### src/rtl/branch_trace_buffer.sv
`default_nettype none
// branch_trace_buffer: timestamps resolved-branch events into a show-ahead FIFO
// drained over valid/ready, with drop accounting and freeze/clear. Rev 1.0
module branch_trace_buffer #(
  parameter int DEPTH  = 16,
  parameter int ADDR_W = 4,
  parameter int TS_W   = 16
) (
  input  logic              clk,
  input  logic              reset,
  input  logic              branch_event_valid,
  input  logic [31:0]       branch_event_pc,
  input  logic              branch_event_taken,
  input  logic              slot_event_is_nop,
  input  logic              slot_event_is_auto,
  input  logic              freeze,
  input  logic              clear,
  output logic              trace_valid,
  input  logic              trace_ready,
  output logic [31:0]       trace_pc,
  output logic              trace_taken,
  output logic              trace_slot_nop,
  output logic              trace_slot_auto,
  output logic [TS_W-1:0]   trace_cycle,
  output logic [ADDR_W:0]   fill_level,
  output logic [15:0]       drop_count,
  output logic              overflow
);

  localparam int              ENTRY_W    = 32 + 3 + TS_W;
  localparam logic [ADDR_W:0] FULL_LEVEL = (ADDR_W+1)'(DEPTH);

  logic [ENTRY_W-1:0] mem [DEPTH];
  logic [ADDR_W-1:0]  wr_ptr;
  logic [ADDR_W-1:0]  rd_ptr;
  logic [ADDR_W:0]    count;
  logic [TS_W-1:0]    ts;
  logic [15:0]        drops;
  logic               ovf;

  logic capture;
  logic full;
  logic push;
  logic pop;
  logic drop;

  // clear outranks every other action, so it gates capture and pop alike
  assign capture = branch_event_valid && !freeze && !clear;
  assign full    = (count == FULL_LEVEL);
  assign pop     = (count != '0) && trace_ready && !clear;
  assign push    = capture && (!full || pop);
  assign drop    = capture && full && !pop;

  always_ff @(posedge clk) begin
    if (reset) ts <= '0;
    else       ts <= ts + TS_W'(1);
  end

  always_ff @(posedge clk) begin
    if (push)
      mem[wr_ptr] <= {branch_event_pc, branch_event_taken,
                      slot_event_is_nop, slot_event_is_auto, ts};
  end

  always_ff @(posedge clk) begin
    if (reset || clear) begin
      wr_ptr <= '0;
      rd_ptr <= '0;
      count  <= '0;
      drops  <= '0;
      ovf    <= 1'b0;
    end else begin
      if (push) wr_ptr <= wr_ptr + ADDR_W'(1);
      if (pop)  rd_ptr <= rd_ptr + ADDR_W'(1);
      case ({push, pop})
        2'b10:   count <= count + (ADDR_W+1)'(1);
        2'b01:   count <= count - (ADDR_W+1)'(1);
        default: count <= count;
      endcase
      if (drop) begin
        ovf <= 1'b1;
        if (drops != 16'hFFFF) drops <= drops + 16'd1;
      end
    end
  end

  assign trace_valid = (count != '0);
  assign {trace_pc, trace_taken, trace_slot_nop, trace_slot_auto, trace_cycle} = mem[rd_ptr];
  assign fill_level  = count;
  assign drop_count  = drops;
  assign overflow    = ovf;

endmodule
`default_nettype wire

### config.mk
export PLATFORM = asap7
export DESIGN_NAME = branch_trace_buffer
export DESIGN_NICKNAME = d
export VERILOG_FILES = /design/src/rtl/branch_trace_buffer.sv
export SDC_FILE = /design/constraint.sdc
export NUM_CORES = 1
export LEC_CHECK = 0
export ABC_AREA = 0
export BUFFER_PORTS_ARGS = -buffer_cell BUFx2_ASAP7_75t_R
export CORE_MARGIN = 2
export CORE_UTILIZATION = 63
export CORNER = TC
export DETAILED_ROUTE_END_ITERATION = 8
export PLACE_DENSITY = 0.93
export SLEW_MARGIN = 20
export SYNTH_ARGS = -nofsm -noshare
export SYNTH_HDL_FRONTEND = slang
export SYNTH_SLANG_ARGS = --single-unit
### constraint.sdc
# times in ps, capacitances in fF
create_clock -name clk -period 545 [get_ports clk]
set_clock_uncertainty 15 [all_clocks]
set_input_delay 27.25 -clock clk [delete_from_list [all_inputs] [get_ports clk]]
set_output_delay 27.25 -clock clk [all_outputs]
set_load 2 [all_outputs]
==> impl_metrics.json, run 1 <==
{
  "synth_comb_area_leader": "compound AO/OA/AOI/OAI gates",
  "end_kind": "output pin",
  "finalCritPeriodShare_pct": 101.4,
  "timing.setup.tns_ps": -22.76,
  "synth_area_leaders": "DFFHQNx1 43%, AO21x1 9.3%, NAND2x1 7.8%",
  "io_pins": 115,
  "required_ps": 503,
  "p_per_area_nw_per_um2": 5939,
  "synth_adder_area_share_pct": 0.06944,
  "ant_nets": 0,
  "cts_sinks": 866,
  "synthSimpleGateAreaFrac_pct": 23.87,
  "wl_m4_microns": 1886,
  "fp-row-count": 112,
  "wl_m3_microns": 5979,
  "reg2reg_depth": 7,
  "max_stage_delay_ps": 105,
  "fmax_ghz": 1.809,
  "clk_root_buffer_cell": "BUFx8",
  "criticalPathCategory": "reg -> out",
  "grt_usage_pct": 11.75,
  "async_flop_share_pct": 0,
  "clock_latency_ps": 103,
  "hold_class": "in -> reg",
  "power_frac_seq_pct": 54.8,
  "ys_seq_area_share_pct": 42.95,
  "synthCells": 4692,
  "overflow": 0,
  "timing.max_slew.rel_slack_pct": 26.16,
  "synth_compound_area_share_pct": 24.22,
  "cp.buffers_inverters": 2,
  "cts_setup_buffers": 0,
  "dp_hpwl_microns": 6951,
  "drtIter0Drc": 1248,
  "die_x_microns": 34.55,
  "die_h_microns": 34.55,
  "cellLeakagePower_nw": 656.5,
  "violations": "negative setup slack",
  "first_pass_iters": 6,
  "start_util_pct": 63.83,
  "finalCriticalPeriod_ps": 552.7,
  "cp_top_family": "compound AO/OA/AOI/OAI gates",
  "synth_xor_area_share_pct": 0.4365,
  "cts_buffer_depth": 3,
  "reg2reg_to": "mem[10][44]$_DFFE_PP_",
  "ff2ff_setup_slack_ps": 87,
  "maxCapViolations": 0,
  "synth_top_cell_by_area": "DFFHQNx1",
  "power.internal_mw": 2.813,
  "path_clk_slew_ps": 18,
  "syn2layout_area_growth_pct": 4.159,
  "clkPwrFrac_pct": 36.6,
  "ys_types": 32,
  "arrival_ps": 510,
  "crit_cells": 6,
  "rsz0062_at_grt": "false",
  "start_kind": "flop",
  "gp_congestion": 0.5691,
  "dieArea_sq_um": 1194,
  "crit_fanout": 115,
  "cts_buffers": 45,
  "tightest_slew_ps": 236.3,
  "via_per_inst": 8.160,
  "whs_endpoint": "mem[11][22]$_DFFE_PP_",
  "wl_m2_microns": 4048,
  "status": "finished, violations left",
  "synth_seq_cells": 866,
  "total_power_mw": 3.636,
  "grt_pass1_vias": 36330,
  "report.final.slew_viol_count": 0,
  "comb_power_share_pct": 8.7,
  "via_count": 40610,
  "syn-num-nets": 4735,
  "grt_max_degree": 180,
  "drt_wl_total_microns": 12160,
  "insertedDiodeCount": 0,
  "synth_most_common_cell": "DFFHQNx1",
  "num-fill-cells": 4046,
  "ir_drop_mv": 2.984,
  "cts_tree": "done",
  "drc_errors": 0,
  "cts.htree.levels": 2,
  "syn_area_sq_um": 587.9,
  "crit_chain": "BUFx10 > OA211x2 > OR3x1 > AND3x1 > AO21x1 > BUFx2",
  "synth_common_cells": "866 x DFFHQNx1, 628 x AO21x1, 525 x NAND2x1",
  "wl_per_cell_microns": 2.443,
  "hp-start": "branch_event_pc[3]",
  "hold_viol": 0,
  "power.switching_mw": 0.8229,
  "setup_viol": 6,
  "synthFlopType": "DFFHQNx1",
  "p_sw_share_pct": 22.63,
  "core_area_sq_um": 921.0,
  "final_nets": 4708,
  "io_buffer_count": 114,
  "hold_depth": 5,
  "setup_slack_ps": -7.664,
  "crit_path_top_delay_cell": "DFFHQNx3",
  "timing.rr.start": "fill_level[3]$_SDFFE_PP0P_",
  "drive_above_1_share_pct": 31.13,
  "grt_pass1_wl_microns": 18700,
  "synth_warnings": 1,
  "yosys.area.top_type_share_pct": 42.95,
  "avgSynthCellArea_sq_um": 0.1253
}
-- flip-flops by register name, summed over array words and instances, names as in the netlist, named ones only --
register	count
overflow	1
ts	16
wr_ptr	4
drop_count	16
fill_level	5
rd_ptr	4
mem	816
-- worst register-to-register path: cells and delay by family (launching register included) --
kind / cells / stage delay (ps)
AOI/OAI and AO/OA: 1 / 27
DFF: 1 / 72
and+or+nand+nor: 4 / 265
buffers and inverters: 2 / 69
-- metrics by stage --
| stage | setup slack, ps | cell area, sq um | utilization, % | cells | hold WS, ps |
|---|---|---|---|---|---|
| 2_1_floorplan | 143.9 | 587.9 | - | 4692 | 30.52 |
| 5_1_grt | 3.170 | 612.3 | 66.49 | 4977 | 3.050 |
| 3_3_place_gp | 127.5 | 580.6 | 63.04 | 4736 | 36.95 |
| 4_1_cts | 18.22 | 610.9 | 66.33 | 4973 | 0.1876 |
| 6_report | -7.664 | 612.3 | 66.49 | 4977 | 5.131 |
| 3_5_place_dp | 117.1 | 580.6 | 63.04 | 4736 | 37.53 |
-- worst max path at each step --
| stage | from | endpoint | slack [ps] |
|---|---|---|---|
| floorplan | fill_level[3]$_SDFFE_PP0P_ | fill_level[3]$_SDFFE_PP0P_ | 144 |
| global placement | fill_level[3]$_SDFFE_PP0P_ | mem[5][47]$_DFFE_PP_ | 127 |
| detailed placement | fill_level[3]$_SDFFE_PP0P_ | mem[5][50]$_DFFE_PP_ | 117 |
| CTS | flop | trace_pc[22] | 18 |
| global route | flop | trace_pc[19] | 3 |
| finish | flop | trace_pc[30] | -8 |
-- per-layer routing --
layer | track usage [%] | part of all wire (%) | up-vias
M6 | 0 | 0 | 0
M2 | 28.45 | 33 | 21910
M1 | - | - | 15350
M4 | 2.377 | 16 | 224
M3 | 24.43 | 49 | 3131
M7 | 0 | 0 | -
M5 | 1.684 | 2.0 | 2
-- cell usage in the layout (no fill, tap or decap), types with 63 or more instances in the layout --
| master | netlist | routed |
|---|---|---|
| AOI21x1 | 148 | 148 |
| INVx1 | 396 | 393 |
| OR3x1 | 168 | 168 |
| OA211x2 | 361 | 361 |
| BUFx2 | 352 | 284 |
| NAND2x1 | 525 | 525 |
| AND3x1 | 79 | 79 |
| DFFHQNx1 | 866 | 862 |
| NOR2x1 | 324 | 324 |
| AO21x1 | 628 | 628 |
| AND2x2 | 377 | 377 |
| OR2x2 | 63 | 63 |
| OA21x2 | 203 | 203 |
-- cell families (layout without fill, tap and decap cells) --
family	count (synthesis)	count (layout)
simple gates	1585	1585
compound gates	1403	1403
flops	866	866
buf+inv	820	824
xor+xnor	16	16
fa+ha+maj	2	2
-- area by class of cell --
class	instances	area [sq um]	area share [%]
clock buffers	69	17.57	2.869
clock inverters	9	1.123	0.1833
inverters	398	17.54	2.864
multi-input cells	3006	285.7	46.66
flip-flops and latches	866	252.6	41.26
well taps	281	8.194	1.338
repair buffers	348	29.58	4.831
-- power groups by stage --
stage / Clock (mW) / Sequential, mW / Combinational (mW)
after floorplan: 0 / 2.05 / 0.239
after global placement: 0 / 2.06 / 0.294
after detailed placement: 0 / 2.06 / 0.297
after CTS: 1.32 / 2.00 / 0.315
after global routing: 1.38 / 1.99 / 0.331
final: 1.33 / 1.99 / 0.315
-- timing repair --
item                                   CTS  global route
endpoints found under the hold margin  587             0
setup endpoints to repair                0            18
resized for setup                        0             3
hold buffers                           159             0
Note: power is estimated with default switching activity, not from simulation.
==> run 2: changes to the inputs <==
==> constraint.sdc (replaced) <==
# times in ps, capacitances in fF
create_clock -name clk -period 575 [get_ports clk]
set_clock_uncertainty 15 [all_clocks]
set_input_delay 28.75 -clock clk [delete_from_list [all_inputs] [get_ports clk]]
set_output_delay 28.75 -clock clk [all_outputs]
set_load 2 [all_outputs]
==> run 2 against run 1 <==
The run now ends clean. Global-route usage up 0.24 points. First-iteration DRC count grew 0.16%. Die area stayed put. Largest cell class unchanged.
==> impl_metrics.json, run 2 (same netlist as run 1, synthesis figures left out) <==
{
  "fp-row-count": 112,
  "cts_sinks": 866,
  "crit_fanout": 89,
  "io_pins": 115,
  "final_nets": 4702,
  "path_clk_slew_ps": 21,
  "via_count": 40790,
  "largest_reg_flops": 816,
  "cpMostUsedCell": "BUFx10",
  "cts_tree": "done",
  "cts_buffers": 45,
  "grt_pass1_vias": 36020,
  "drc_errors": 0,
  "drive_above_1_share_pct": 31.09,
  "final_cell_area_sq_um": 614.6,
  "die_x_microns": 34.55,
  "layout.core_utilization_pct": 66.73,
  "cellLeakagePower_nw": 660.3,
  "layout_commonest_cell": "DFFHQNx1",
  "cts_setup_buffers": 0,
  "dp.cells": 4735,
  "grt_pass1_wl_microns": 18960,
  "core_area_sq_um": 921.0,
  "power_frac_seq_pct": 52.7,
  "timing.setup.tns_ps": 0,
  "fmax_ghz": 1.745,
  "start_kind": "flop",
  "setup_slack_ps": 2.069,
  "arrival_ps": 529,
  "ant_nets": 0,
  "status": "complete, no violations",
  "ir_drop_mv": 3.148,
  "crit_path_top_delay_cell": "DFFHQNx3",
  "hold_class": "in -> reg",
  "io_buffer_count": 114,
  "die_h_microns": 34.55,
  "maxCapViolations": 0,
  "crit_chain": "BUFx10 > BUFx10 > OA211x2 > OR3x1 > AND3x1 > AO21x1 > BUFx2",
  "drt_wl_total_microns": 12360,
  "place_ws_ps": 141.9,
  "tightest_slew_ps": 257.4,
  "whs_ps": 5.501,
  "setup_viol": 0,
  "max_stage_delay_ps": 100,
  "power.switching_mw": 0.7969,
  "report.final.slew_viol_count": 0,
  "cp_top_family": "buffers and inverters",
  "place_area_sq_um": 580.8,
  "insertedDiodeCount": 0,
  "rsz0062_at_grt": "false",
  "clock_latency_ps": 103,
  "grt_max_degree": 138,
  "total_power_mw": 3.577,
  "p_per_area_nw_per_um2": 5821,
  "timing.rr.start": "fill_level[3]$_SDFFE_PP0P_",
  "clkPwrFrac_pct": 39.0,
  "drtIter0Drc": 1250,
  "overflow": 0,
  "largest_register": "mem",
  "required_ps": 531,
  "p_sw_share_pct": 22.28,
  "gp_congestion": 0.5615,
  "cts.htree.levels": 2,
  "power.internal_mw": 2.780,
  "dp_hpwl_microns": 6914,
  "hold_viol": 0,
  "wl_per_cell_microns": 2.485,
  "hp-start": "branch_event_pc[1]",
  "cp.buffers_inverters": 3,
  "comb_power_share_pct": 8.3,
  "clk_root_buffer_cell": "BUFx8",
  "criticalPathCategory": "reg -> out",
  "syn2layout_area_growth_pct": 4.543,
  "end_kind": "output pin",
  "cts_buffer_depth": 3,
  "dieArea_sq_um": 1194,
  "first_pass_iters": 7,
  "start_util_pct": 63.83,
  "finalCriticalPeriod_ps": 572.9,
  "via_per_inst": 8.200,
  "finalCritPeriodShare_pct": 99.64,
  "layout.cells.non_filler": 4974,
  "mostFrequentLayoutCells": "862 x DFFHQNx1, 628 x AO21x1, 525 x NAND2x1",
  "grt_usage_pct": 11.99,
  "timing.max_slew.rel_slack_pct": 19.57
}
-- run 2: final timing paths --
check                           to  slack [ps]  depth (start not counted)
max reg2reg  mem[12][32]$_DFFE_PP_          91                          7
max                    trace_pc[4]           2                          7
min reg2reg  mem[10][10]$_DFFE_PP_          37                          1
min           mem[0][20]$_DFFE_PP_           6                          5
-- run 2: repair_timing --
item	in CTS	in global routing
resized for setup	0	0
hold buffers	156	0
hold endpoints to repair	587	0
-- run 2: tightest hold or removal path, cell delays in order --
cell    delay [ps]
BUFx2           15
BUFx2           17
BUFx2           17
BUFx2           31
AO21x1          28
-- run 2: cell type report --
class	instances	area, sq um
fill	4123	306.4
multi-input combinational	3006	285.7
sequential	866	252.6
timing repair buffer	342	28.96
clock buffer	69	20.25
inverter	398	17.54
tap	281	8.194
clock inverter	12	1.327
-- run 2: power by group through the flow --
stage | sequential (mW) | combinational, mW | clock, mW
after floorplan | 1.95 | 0.227 | 0
final | 1.89 | 0.297 | 1.39
after global placement | 1.95 | 0.278 | 0
after detailed placement | 1.95 | 0.281 | 0
after global routing | 1.89 | 0.312 | 1.44
after CTS | 1.89 | 0.298 | 1.39
-- run 2: routing by layer --
metal	GRT usage [%]	wire, microns	vias up	share of wire [%]
M7	0	0	-	0
M5	1.611	212	0	1.7
M2	29.79	4165	21920	34
M6	0	0	0	0
M4	2.281	2010	220	16
M3	24.50	5969	3308	48
M1	-	-	15340	-
==> run 3: changes to the inputs <==
==> constraint.sdc (replaced) <==
# times in ps, capacitances in fF
create_clock -name clk -period 575 [get_ports clk]
set_clock_uncertainty 15 [all_clocks]
set_input_delay 172.5 -clock clk [delete_from_list [all_inputs] [get_ports clk]]
set_output_delay 172.5 -clock clk [all_outputs]
set_load 2 [all_outputs]
==> run 3 against run 2 <==
The flow now finishes with violations (negative setup slack). Via count is 4.2% higher. Global-route usage increased by 1.1 points. Flip-flop and latch count unchanged. Worst hold slack better by 32 ps. Core utilization increased by 1.5 points. Combinational power grew 3%. Setup slack worse by 46 ps. Fmax decreased by 7.4%. Largest power group unchanged.
==> impl_metrics.json, run 3 (same netlist as run 1, synthesis figures left out) <==
{
  "status": "finished, violations left",
  "violations": "negative setup slack",
  "clock_latency_ps": 101,
  "die_h_microns": 34.55,
  "layout_commonest_cell": "DFFHQNx1",
  "io_pins": 115,
  "grt_pass1_wl_microns": 20310,
  "grt_max_degree": 78,
  "arrival_ps": 431,
  "syn2layout_area_growth_pct": 6.914,
  "clk_root_buffer_cell": "BUFx8",
  "drt_wl_total_microns": 14450,
  "first_pass_iters": 4,
  "hold_class": "reg -> reg",
  "grt_usage_pct": 13.10,
  "comb_power_share_pct": 8.9,
  "multi_input_area_sq_um": 286.6,
  "cellLeakagePower_nw": 727.0,
  "insertedDiodeCount": 0,
  "report.final.slew_viol_count": 0,
  "rsz0062_at_grt": "true",
  "power_frac_seq_pct": 54.8,
  "p_sw_share_pct": 23.07,
  "dieArea_sq_um": 1194,
  "io_buffer_count": 114,
  "overflow": 0,
  "largest_reg_flops": 816,
  "layout.core_utilization_pct": 68.25,
  "cts_buffers": 45,
  "register_area_sq_um": 252.6,
  "cts_buffer_depth": 3,
  "end_kind": "output pin",
  "grt_pass1_vias": 37220,
  "cts_hold_buf": 0,
  "drive_above_1_share_pct": 30.89,
  "finalCriticalPeriod_ps": 618.5,
  "setup_viol": 51,
  "dp.cells": 4767,
  "via_per_inst": 8.614,
  "ir_drop_mv": 3.837,
  "power.internal_mw": 2.652,
  "mostFrequentLayoutCells": "862 x DFFHQNx1, 626 x AO21x1, 511 x NAND2x1",
  "core_area_sq_um": 921.0,
  "start_kind": "flop",
  "place_area_sq_um": 585.6,
  "largest_register": "mem",
  "criticalPathCategory": "reg -> out",
  "required_ps": 388,
  "drtIter0Drc": 1174,
  "clkPwrFrac_pct": 36.4,
  "ant_nets": 0,
  "final_nets": 4667,
  "fmax_ghz": 1.617,
  "crit_fanout": 44,
  "hold_viol": 0,
  "cts_sinks": 866,
  "gp_congestion": 0.5632,
  "timing.setup.tns_ps": -1410,
  "wl_per_cell_microns": 2.927,
  "timing.max_slew.rel_slack_pct": 27.65,
  "via_count": 42520,
  "layout.cells.non_filler": 4936,
  "total_power_mw": 3.449,
  "power.switching_mw": 0.7958,
  "drc_errors": 0,
  "finalCritPeriodShare_pct": 107.6,
  "path_clk_slew_ps": 21,
  "whs_ps": 37.11,
  "num-fill-cells": 3725,
  "setup_slack_ps": -43.51,
  "p_per_area_nw_per_um2": 5487,
  "cts.htree.levels": 2,
  "cts_tree": "done",
  "fp-row-count": 112,
  "place_ws_ps": 48.22,
  "start_util_pct": 63.83,
  "dp_hpwl_microns": 7248,
  "die_x_microns": 34.55,
  "maxCapViolations": 0,
  "tightest_slew_ps": 231.5,
  "final_cell_area_sq_um": 628.5
}
[run 3: cell count changes in the layout (fill, tap and decap cells not counted), moves of 7 or more]
cell,change
BUFx4f,+8
BUFx12f,+56
BUFx24,-7
NAND2x1,-14
BUFx6f,+23
BUFx2,-199
BUFx3,+54
BUFx16f,+15
BUFx10,+9
NAND2x2,+14
[run 3: metal layers]
metal,GRT usage [%],routed length [microns]
M7,0.02794,6
M6,0,18
M5,1.964,421
M4,3.378,2699
M3,27.76,7085
M2,30.30,4214
[run 3: path summary, 6_finish.rpt]
| path | start | end | slack, ps | cells after the start |
|---|---|---|---|---|
| max | flop | trace_pc[6] | -44 | 8 |
| max reg2reg | fill_level[3]$_SDFFE_PP0P_ | mem[11][40]$_DFFE_PP_ | 132 | 7 |
| min reg2reg | mem[10][7]$_DFFE_PP_ | mem[10][7]$_DFFE_PP_ | 37 | 1 |
| min | mem[10][7]$_DFFE_PP_ | mem[10][7]$_DFFE_PP_ | 37 | 1 |
[run 3: power by group through the flow]
stage | registers (mW) | clock network (mW) | logic (mW)
detailed placement | 1.95 | 0 | 0.282
CTS | 1.89 | 1.24 | 0.293
finish | 1.89 | 1.25 | 0.307
global placement | 1.95 | 0 | 0.279
floorplan | 1.95 | 0 | 0.227
global route | 1.89 | 1.29 | 0.319
[run 3: area by class of cell]
class                           count  share of cell area, %
Sequential cell                   866                  40.19
Tap cell                          281                  1.304
Multi-Input combinational cell   3006                  45.59
Timing Repair Buffer              307                  7.205
Clock inverter                     13                 0.1856
Clock buffer                       65                  2.702
Inverter                          398                  2.818
[run 3: timing repair]
action	CTS	global route
setup endpoints to repair	51	51
gates resized for setup	177	120
cloned	27	39
pin swaps	65	65
setup buffers	16	10
[run 3: critical path: stages (launching register included)]
cell,delay (ps)
DFFHQNx3,81
BUFx12f,27
BUFx3,22
BUFx24,28
OA211x2,51
OR3x1,32
AND3x1,19
AO21x1,23
BUFx2,23
